--- src/rtl/rom_burst_arbiter.sv ---
// Round-robin arbiter and burst sequencer in front of a combinational-read lookup ROM.
// Each request streams consecutive words onto a registered valid/ready response channel.
module rom_burst_arbiter #(
  parameter int unsigned AW = 3,
  parameter int unsigned DW = 4
) (
  input  logic          clk,
  input  logic          rst_n,
  input  logic          req0_valid,
  output logic          req0_ready,
  input  logic [AW-1:0] req0_addr,
  input  logic [AW:0]   req0_len,
  input  logic          req1_valid,
  output logic          req1_ready,
  input  logic [AW-1:0] req1_addr,
  input  logic [AW:0]   req1_len,
  output logic [AW-1:0] rom_addr,
  input  logic [DW-1:0] rom_data,
  output logic          rsp_valid,
  input  logic          rsp_ready,
  output logic [DW-1:0] rsp_data,
  output logic          rsp_id,
  output logic          rsp_last
);

  typedef enum logic [0:0] {StIdle, StBurst} state_t;

  localparam logic [AW:0] Depth = {1'b1, {AW{1'b0}}};

  state_t        state;
  logic          prio;
  logic          id;
  logic [AW-1:0] cur_addr;
  logic [AW:0]   remaining;

  logic          grant;
  logic          win;
  logic          load;
  logic [AW-1:0] sel_addr;
  logic [AW:0]   sel_len;
  logic [AW:0]   clamp_len;

  // prio names the requester that wins a tie; gating with rst_n keeps readys low in reset.
  assign req0_ready = rst_n && (state == StIdle) && req0_valid && (!req1_valid || !prio);
  assign req1_ready = rst_n && (state == StIdle) && req1_valid && (!req0_valid || prio);
  assign grant      = req0_ready || req1_ready;
  assign win        = req1_ready;
  assign rom_addr   = cur_addr;
  assign load       = (state == StBurst) && (!rsp_valid || rsp_ready) && (remaining != '0);

  always_comb begin
    sel_addr  = win ? req1_addr : req0_addr;
    sel_len   = win ? req1_len : req0_len;
    clamp_len = (sel_len > Depth) ? Depth : sel_len;
  end

  always_ff @(posedge clk or negedge rst_n) begin
    if (!rst_n) begin
      state     <= StIdle;
      prio      <= 1'b0;
      id        <= 1'b0;
      cur_addr  <= '0;
      remaining <= '0;
      rsp_valid <= 1'b0;
      rsp_data  <= '0;
      rsp_id    <= 1'b0;
      rsp_last  <= 1'b0;
    end else begin
      // A consumed beat retires unless a new beat replaces it below.
      if (rsp_valid && rsp_ready) rsp_valid <= 1'b0;
      case (state)
        StIdle: begin
          if (grant) begin
            cur_addr  <= sel_addr;
            id        <= win;
            prio      <= !win;
            remaining <= clamp_len;
            if (clamp_len != '0) state <= StBurst;
          end
        end
        StBurst: begin
          if (load) begin
            rsp_valid <= 1'b1;
            rsp_data  <= rom_data;
            rsp_id    <= id;
            rsp_last  <= (remaining == (AW+1)'(1));
            cur_addr  <= cur_addr + AW'(1);
            remaining <= remaining - (AW+1)'(1);
            if (remaining == (AW+1)'(1)) state <= StIdle;
          end
        end
        default: state <= StIdle;
      endcase
    end
  end

endmodule
--- config.mk ---
export PLATFORM = asap7
export DESIGN_NAME = rom_burst_arbiter
export DESIGN_NICKNAME = d
export VERILOG_FILES = /design/src/rtl/rom_burst_arbiter.sv
export SDC_FILE = /design/constraint.sdc
export NUM_CORES = 1
export LEC_CHECK = 0
export CAP_MARGIN = 20
export CORE_MARGIN = 1.5
export CORE_UTILIZATION = 40
export CORNER = TC
export CTS_BUF_LIST = BUFx8_ASAP7_75t_R
export DETAILED_ROUTE_END_ITERATION = 6
export DONT_BUFFER_PORTS = 1
export PLACE_DENSITY = 0.61
export SETUP_SLACK_MARGIN = 40.0
export SLEW_MARGIN = 25
export SYNTH_ARGS = -nofsm -noshare
export SYNTH_HDL_FRONTEND = slang
export SYNTH_SLANG_ARGS = --single-unit
--- constraint.sdc ---
# times in ps, capacitances in fF
create_clock -name clk -period 270 [get_ports clk]
set_input_delay 54 -clock clk [delete_from_list [all_inputs] [get_ports clk]]
set_output_delay 54 -clock clk [all_outputs]
set_load 2 [all_outputs]
# Word level (Yosys, flattened, before mapping)
# Cells that the tools add are included.
dict set report classes {
  add_sub_neg 2
  n_lt_le_gt_ge 1
  n_eq_ne 3
  mux 17
  bitwise_logic 1
  n_reduce_logical 22
}
# cell count
set ops {}
lappend ops {{$mux W4} 4}
lappend ops {{$mux W3} 3}
lappend ops {{$logic_and A1 B1 Y1} 8}
lappend ops {{$pmux W4 S2} 1}
lappend ops {{$reduce_bool A4 Y1} 2}
lappend ops {{$mux W1} 7}
lappend ops {{$pmux W3 S2} 1}
lappend ops {{$reduce_and A2 Y1} 3}
lappend ops {{$logic_not A1 Y1} 5}
lappend ops {{$eq A4 B1 Y1 const B} 1}
lappend ops {{$gt A4 B4 Y1 const B} 1}
lappend ops {{$logic_or A1 B1 Y1} 4}
lappend ops {{$sub A4 B1 Y4 const B} 1}
lappend ops {{$add A3 B1 Y3 const B} 1}
lappend ops {{$ne A2 B1 Y1 const B} 1}
lappend ops {{$ne A2 B2 Y1 const B} 1}
lappend ops {{$pmux W1 S2} 1}
lappend ops {{$not A1 Y1} 1}
dict set report totals {
  register_bits 17
  inputBits 23
  elab_cells 55
}

# Depth between registers and ports, before layout
# Gate-level depths: netlist of run 1.
dict set report depth {
  depth_word 11
  ltp_mapped 6
  depth_no_buf 5
}

# Least setup slack after synthesis of run 1
# OpenSTA, ideal clock, no wires.
dict set report synth_timing {
  path_type {register to register}
  from {register remaining[0]}
  to {register state}
  setup_ps 8.6
  t_arrival_ps 235.3
  t_required_ps 261.4
  setup_slack_ps 26.0
  stages_incl_launch_ff 6
  n_path_buf 1
  cell_sequence {DFFASRHQNx1 AND4x2 OR3x1 BUFx3 OR5x1 AO32x1}
}
dict set report synth_via {
  elab_chain_cells 4
  word_cells_on_any_way 6
}
# element line
set synth_rtl {}
lappend synth_rtl {{from (decl)} 34} ;# logic [AW:0] remaining;
lappend synth_rtl {{from (signal assigned)} 77} ;# remaining <= clamp_len;
lappend synth_rtl {{from (signal assigned)} 88} ;# remaining <= remaining - (AW+1)'(1);
lappend synth_rtl {{$eq A4 B1 Y1 or $reduce_bool A4 Y1 (tied branches)} {89, 49}}
lappend synth_rtl {{$mux W1 or $logic_and A1 B1 Y1 (tied branches)} {89, 49}}
lappend synth_rtl {{$mux W1 (*)} 82} ;# if (load) begin
lappend synth_rtl {{$pmux W1 S2 (*)} 71} ;# case (state)
lappend synth_rtl {{to (signal assigned)} 78} ;# if (clamp_len != '0) state <= StBurst;
lappend synth_rtl {{to (signal assigned)} 89} ;# if (remaining == (AW+1)'(1)) state <= StIdle;
lappend synth_rtl {{to (signal assigned)} 92} ;# default: state <= StIdle;
lappend synth_rtl {{to (decl)} 30} ;# state_t state;
# Mark *: on every way between the ends. The rest lies on a longest branch, timed or not.
# A chain may end at the register's enable or synchronous reset.

# Worst setup path in the final report of run 1
dict set report layout_timing {
  from {register state}
  to {output port req1_ready}
}
dict set report layout_via {
  elab_chain_cells 4
}
# element line
set layout_rtl {}
lappend layout_rtl {{from (signal assigned)} 59} ;# state <= StIdle;
lappend layout_rtl {{from (signal assigned)} 78}
lappend layout_rtl {{from (signal assigned)} 89}
lappend layout_rtl {{$not A1 Y1 (no line)} n/a}
lappend layout_rtl {{$logic_and A1 B1 Y1 (3 in series)} 45} ;# assign req1_ready = rst_n && (state == StIdle) && req1_valid && (!req0_valid || prio);
lappend layout_rtl {{to (decl)} 14} ;# output logic req1_ready,
# Every way passes these cells.

==> flow_summary.ini, run 1 <==
[grt]
use_m2_pct = 11.1
grt_pass1_wl_um = 615
m4_usage_pct = 3.52
grt_pass1_vias = 1246
grt_max_degree = 18
globalRouteOverflowTotal = 0
grtUsagem3_pct = 10.8
grtUsageTotal_pct = 5.60
gr-max-usage-layer = M2

[min_path]
hp-class = in -> reg

[synthesis]
yosys.area.top_type = DFFASRHQNx1
synth_top_area_share_pct = 40.8
synth_cells = 119
synth_cell_types = 31
synth_area_um2 = 15.8
synth-seq-area-share_pct = 40.8
synth.area.top_cells = DFFASRHQNx1 41%, INVx1 5.5%, OA211x2 5.2%
ys_ff_latch = 17
synth_warnings = 1
syn_avg_cell_area_um2 = 0.133

[pwr]
clkPwrFrac_pct = 12.2
seqPwrFrac_pct = 29.9
switching_share_pct = 36.9
p_leak_nw = 15.4
p_switching_mw = 0.192
p_int_mw = 0.328
powerDensity_nw_per_um2 = 24800
max-vdd-ir-drop_v = 0.00590
p_comb_share_pct = 57.9

[sta]
rsz0062_at_grt = true
period_minus_slack_ps = 252
hold_ws_ps = 1.94
setup_viol = 0
skew_ps = 1.71
relSlewSlack_pct = 69.7
timing_worst_slew_pin_value_ps = 97.0
fin_crit_sh_pct = 93.5
hold_viol_final = 0
setup_tns_ps = 0
clock.fmax_mhz = 3960
worst_slack_ps = 17.5
drv_slew = 0

[floorplanning]
dieArea_um2 = 86.2
core_area_um2 = 37.2
fp-row-count = 22
start_util_pct = 42.4
die_width_um = 9.28
die_y_um = 9.28
ios = 35

[setup_path]
start_kind = flop
critPathKind = reg -> out
critPathRequiredTime_ps = 216
worstPathMaxFanout = 4
crit_arrival_ps = 198
end_kind = output port

[placement]
routabilityCongestion = 0.535
dp_hpwl_um = 291
post_dp_cell_area_um2 = 18.0
io_buffer_count = 0
place_ws_ps = 18.2

[drt]
wl_m4_um = 51
post_drt_wl_per_cell_um = 1.94
vias = 1277
drtAntennaViolNets = 0
wirelength_um = 389
wl_m2_um = 140
vias_per_cell = 6.35
dr.pass1.iters = 3
dr_wl_m3_um = 181
dr.first_iter.drc_count = 69
drc = 0

[cts]
insertion_delay_ps = 44
htree_levels = 1
cts_root_buf = BUFx8
cts_tree = done
cts.sinks = 17
cts.clk_slew.worst_paths_ps = 14
clockBufferDepth = 2
numCtsBuffers = 3

[layout]
antennaDiodeCount = 0
final_cell_mix = 20 x INVx1, 17 x DFFASRHQNx1, 17 x TIEHIx1
nets = 181
drive_above_1_share_pct = 36.3
postLayoutCellArea_um2 = 20.9
n_fill_cell = 206
final_common_cell = INVx1
area_growth_pct = 32.6

[outcome]
status = finished, final reports clean

[flow_run]
cap_violations = 0
timing repair:
item / in CTS / in global routing
resized for setup: 16 / 4
pin swaps: 12 / 1
setup buffers: 14 / 0
endpoints found under the hold margin: 17 / 0
endpoints found under the setup margin: 10 / 14
hold buffers: 1 / 0
final cells by class:
class,instances,area [um^2],share of cell area (%)
clock buffers,3,0.525,2.51
clock inverters,1,0.0437,0.209
inverters,21,0.948,4.53
multi-input cells,74,8.40,40.1
flip-flops and latches,17,6.44,30.8
well taps,44,1.28,6.13
tie cells,17,0.744,3.55
repair buffers,24,2.55,12.2
power groups by stage:
| stage | registers (mW) | logic (mW) | clock network (mW) |
|---|---|---|---|
| global route | 0.158 | 0.314 | 0.0666 |
| global placement | 0.159 | 0.228 | 0 |
| CTS | 0.156 | 0.293 | 0.0634 |
| finish | 0.155 | 0.301 | 0.0631 |
| detailed placement | 0.159 | 0.229 | 0 |
| floorplan | 0.159 | 0.192 | 0 |
cells in the mapped netlist:
master / instances
AO22x1: 1
AND2x2: 9
OR5x1: 3
NAND2x2: 1
OR2x2: 1
INVx1: 20
BUFx4f: 1
AO21x1: 6
OR4x1: 3
DFFASRHQNx1: 17
BUFx3: 3
OAI21x1: 4
OR3x1: 6
TIEHIx1: 1
AND3x2: 1
AND4x1: 3
AO32x1: 3
OA21x2: 4
AND4x2: 1
BUFx2: 2
AO221x1: 3
AOI22x1: 3
NOR3x1: 1
AOI21x1: 1
NAND3x1: 1
OAI22x1: 1
AND3x1: 6
OA211x2: 7
INVx2: 1
NOR2x1: 1
NAND2x1: 4
per-stage QoR:
stage,cells,util [%],power (mW)
floorplan,135,-,0.350
global placement,182,48.5,0.387
detailed placement,182,48.5,0.388
CTS,201,55.8,0.513
global route,201,56.3,0.539
finish,201,56.3,0.519
state kept, by name, indices dropped and copies added, names as in the netlist:
name and flops:
state 1, prio 1, rsp_valid 1, id 1, rsp_last 1, rom_addr 3, rsp_id 1, rsp_data 4
remaining 4
critical path, stage by stage (launching register included):
cell	delay [ps]
DFFASRHQNx1	74
AND3x4	37
NAND2x2	15
INVx2	10
BUFx6f	18
cells by family (layout without fill, tap and decap cells):
logic type	count (synthesis)	in the layout	share of synthesized area, %
AO/OA/AOI/OAI	33	33	24.3
buffers and inverters	27	49	9.23
flip-flops	17	17	40.8
other	1	17	0.277
AND/OR/NAND/NOR	41	41	25.4
worst paths after layout:
check	start	to	slack, ps	depth (start not counted)
hold / removal	rsp_ready	rsp_valid	2	1
max in group asynchronous	rst_n	id	234	1
setup / recovery	state	req1_ready	18	4
min in group asynchronous	rst_n	rsp_data[2]	18	1
setup reg to reg	state	rom_addr[2]	20	5
hold reg to reg	rsp_last	rsp_last	57	1
routing by layer:
layer / up-vias / part of all wire (%)
M1: 480 / -
M2: 686 / 36
M3: 92 / 47
M4: 19 / 13
M5: 0 / 3.9
M6: 0 / 0
M7: - / 0
No activity file was read; power rests on OpenSTA's default activity.
==> inputs of run 2 (changes only) <==
--- a/config.mk
+++ b/config.mk
@@ -13,7 +13,6 @@
 export DETAILED_ROUTE_END_ITERATION = 6
 export DONT_BUFFER_PORTS = 1
 export PLACE_DENSITY = 0.61
-export SETUP_SLACK_MARGIN = 40.0
 export SLEW_MARGIN = 25
 export SYNTH_ARGS = -nofsm -noshare
 export SYNTH_HDL_FRONTEND = slang
==> constraint.sdc (replaced) <==
# times in ps, capacitances in fF
create_clock -name clk -period 310 [get_ports clk]
set_input_delay 62 -clock clk [delete_from_list [all_inputs] [get_ports clk]]
set_output_delay 62 -clock clk [all_outputs]
set_load 2 [all_outputs]
==> flow_summary.ini, run 2 (synthesis results as in run 1) <==
[cts]
cts_resized = 0
insertion_delay_ps = 44
cts_root_buf = BUFx8
numCtsBuffers = 3
cts.sinks = 17
cts_setup_buffers = 0
clockBufferDepth = 2
cts.clk_slew.worst_paths_ps = 14
htree_levels = 1
cts_tree = done
cts.hold.buffers_added = 1

[layout]
final_cell_mix = 20 x INVx1, 17 x DFFASRHQNx1, 17 x TIEHIx1
final_cells = 180
antennaDiodeCount = 0
final_common_cell = INVx1
postLayoutCellArea_um2 = 18.1
drive_above_1_share_pct = 23.5
area_growth_pct = 14.9
nets = 160

[sta]
period_minus_slack_ps = 286
rsz0062_at_grt = false
fin_crit_sh_pct = 92.3
drv_slew = 0
relSlewSlack_pct = 70.4
skew_ps = 1.64
timing_worst_slew_pin_value_ps = 94.6
setup_tns_ps = 0
hold_viol_final = 0
hold_ws_ps = 9.89
clock.fmax_mhz = 3490
setup_viol = 0

[drt]
drtAntennaViolNets = 0
dr.first_iter.drc_count = 58
dr_wl_m3_um = 151
post_drt_wl_per_cell_um = 1.93
vias = 1191
vias_per_cell = 6.62
wl_m4_um = 55
dr.pass1.iters = 4
wl_m2_um = 120
wirelength_um = 348
drc = 0

[setup_path]
ff2ff_setup_slack_ps = 42
startpoint = state
crit_chain = AND3x2, NAND2x2, INVx2
cp-endpoint = req1_ready
reg2reg_from = remaining[2]
critPathRequiredTime_ps = 248
cpPeakStageDelay_ps = 89
start_kind = flop
r2r_end = remaining[3]
end_kind = output port
ff2ff_path_depth = 5
crit_arrival_ps = 224
critPathKind = reg -> out
worstPathMaxFanout = 7
critPathSlowestCell = DFFASRHQNx1

[placement]
post_dp_cell_area_um2 = 17.5
dp_hpwl_um = 276
routabilityCongestion = 0.519
io_buffer_count = 0
dp.cells = 175

[grt]
grt_pass1_wl_um = 559
grt_pass1_vias = 1090
grtUsageTotal_pct = 5.15
grt_max_degree = 18
globalRouteOverflowTotal = 0

[floorplanning]
die_width_um = 9.28
die_y_um = 9.28
core_area_um2 = 37.2
dieArea_um2 = 86.2
start_util_pct = 42.4
ios = 35
fp-row-count = 22

[flow_run]
cap_violations = 0

[min_path]
hp-class = in -> reg
hold_depth = 1

[pwr]
p_leak_nw = 11.3
max-vdd-ir-drop_v = 0.00481
powerDensity_nw_per_um2 = 20700

[outcome]
status = finished, final reports clean
-- run 2: cell types whose count changed in the layout (fill, tap and decap cells not counted), moves of 2 or more --
cell,change
BUFx3,-14
AND2x4,-2
BUFx6f,-7
AND2x2,+2
-- run 2: area by class of cell --
cell class	instances	area (um^2)
Fill cell	193	19.1
Multi-Input combinational cell	74	7.84
Sequential cell	17	6.44
Tap cell	44	1.28
Inverter	21	0.933
Tie cell	17	0.744
Clock buffer	3	0.525
Timing Repair Buffer	3	0.306
Clock inverter	1	0.0583
-- run 2: worst min path at each step --
stage,start,endpoint,slack (ps)
global route,rsp_ready,rsp_valid,9
detailed placement,rst_n,rsp_valid,42
finish,rsp_ready,rsp_valid,10
global placement,rst_n,rsp_valid,42
CTS,rsp_ready,rsp_valid,9
floorplan,rst_n,id,41
-- run 2: routing by layer --
metal | up-vias | share of wire [%] | GRT usage, %
M7 | - | 0 | 0
M6 | 0 | 0 | 0
M5 | 0 | 6.0 | 2.28
M4 | 24 | 16 | 3.71
M3 | 112 | 43 | 8.77
M2 | 615 | 34 | 10.8
M1 | 440 | - | -
-- run 2: power breakdown --
part | internal, mW | switching, mW
clock network | 0.0337 | 0.0218
logic | 0.0815 | 0.0962
registers | 0.114 | 0.0293
total | 0.229 | 0.147
-- run 2: critical path, delay by kind of cell, from the launching register on --
family                 cells  cell delay [ps]
buffers and inverters      1               18
flip-flops                 1               89
AND/OR/NAND/NOR            2               72
-- run 2: per-stage QoR --
stage / setup slack [ps] / util (%) / power, mW
after CTS: 24.6 / 48.7 / 0.379
after global routing: 18.6 / 48.7 / 0.393
after floorplan: 66.0 / - / 0.304
after detailed placement: 42.6 / 47.0 / 0.321
final: 23.8 / 48.7 / 0.376
after global placement: 46.1 / 47.0 / 0.321
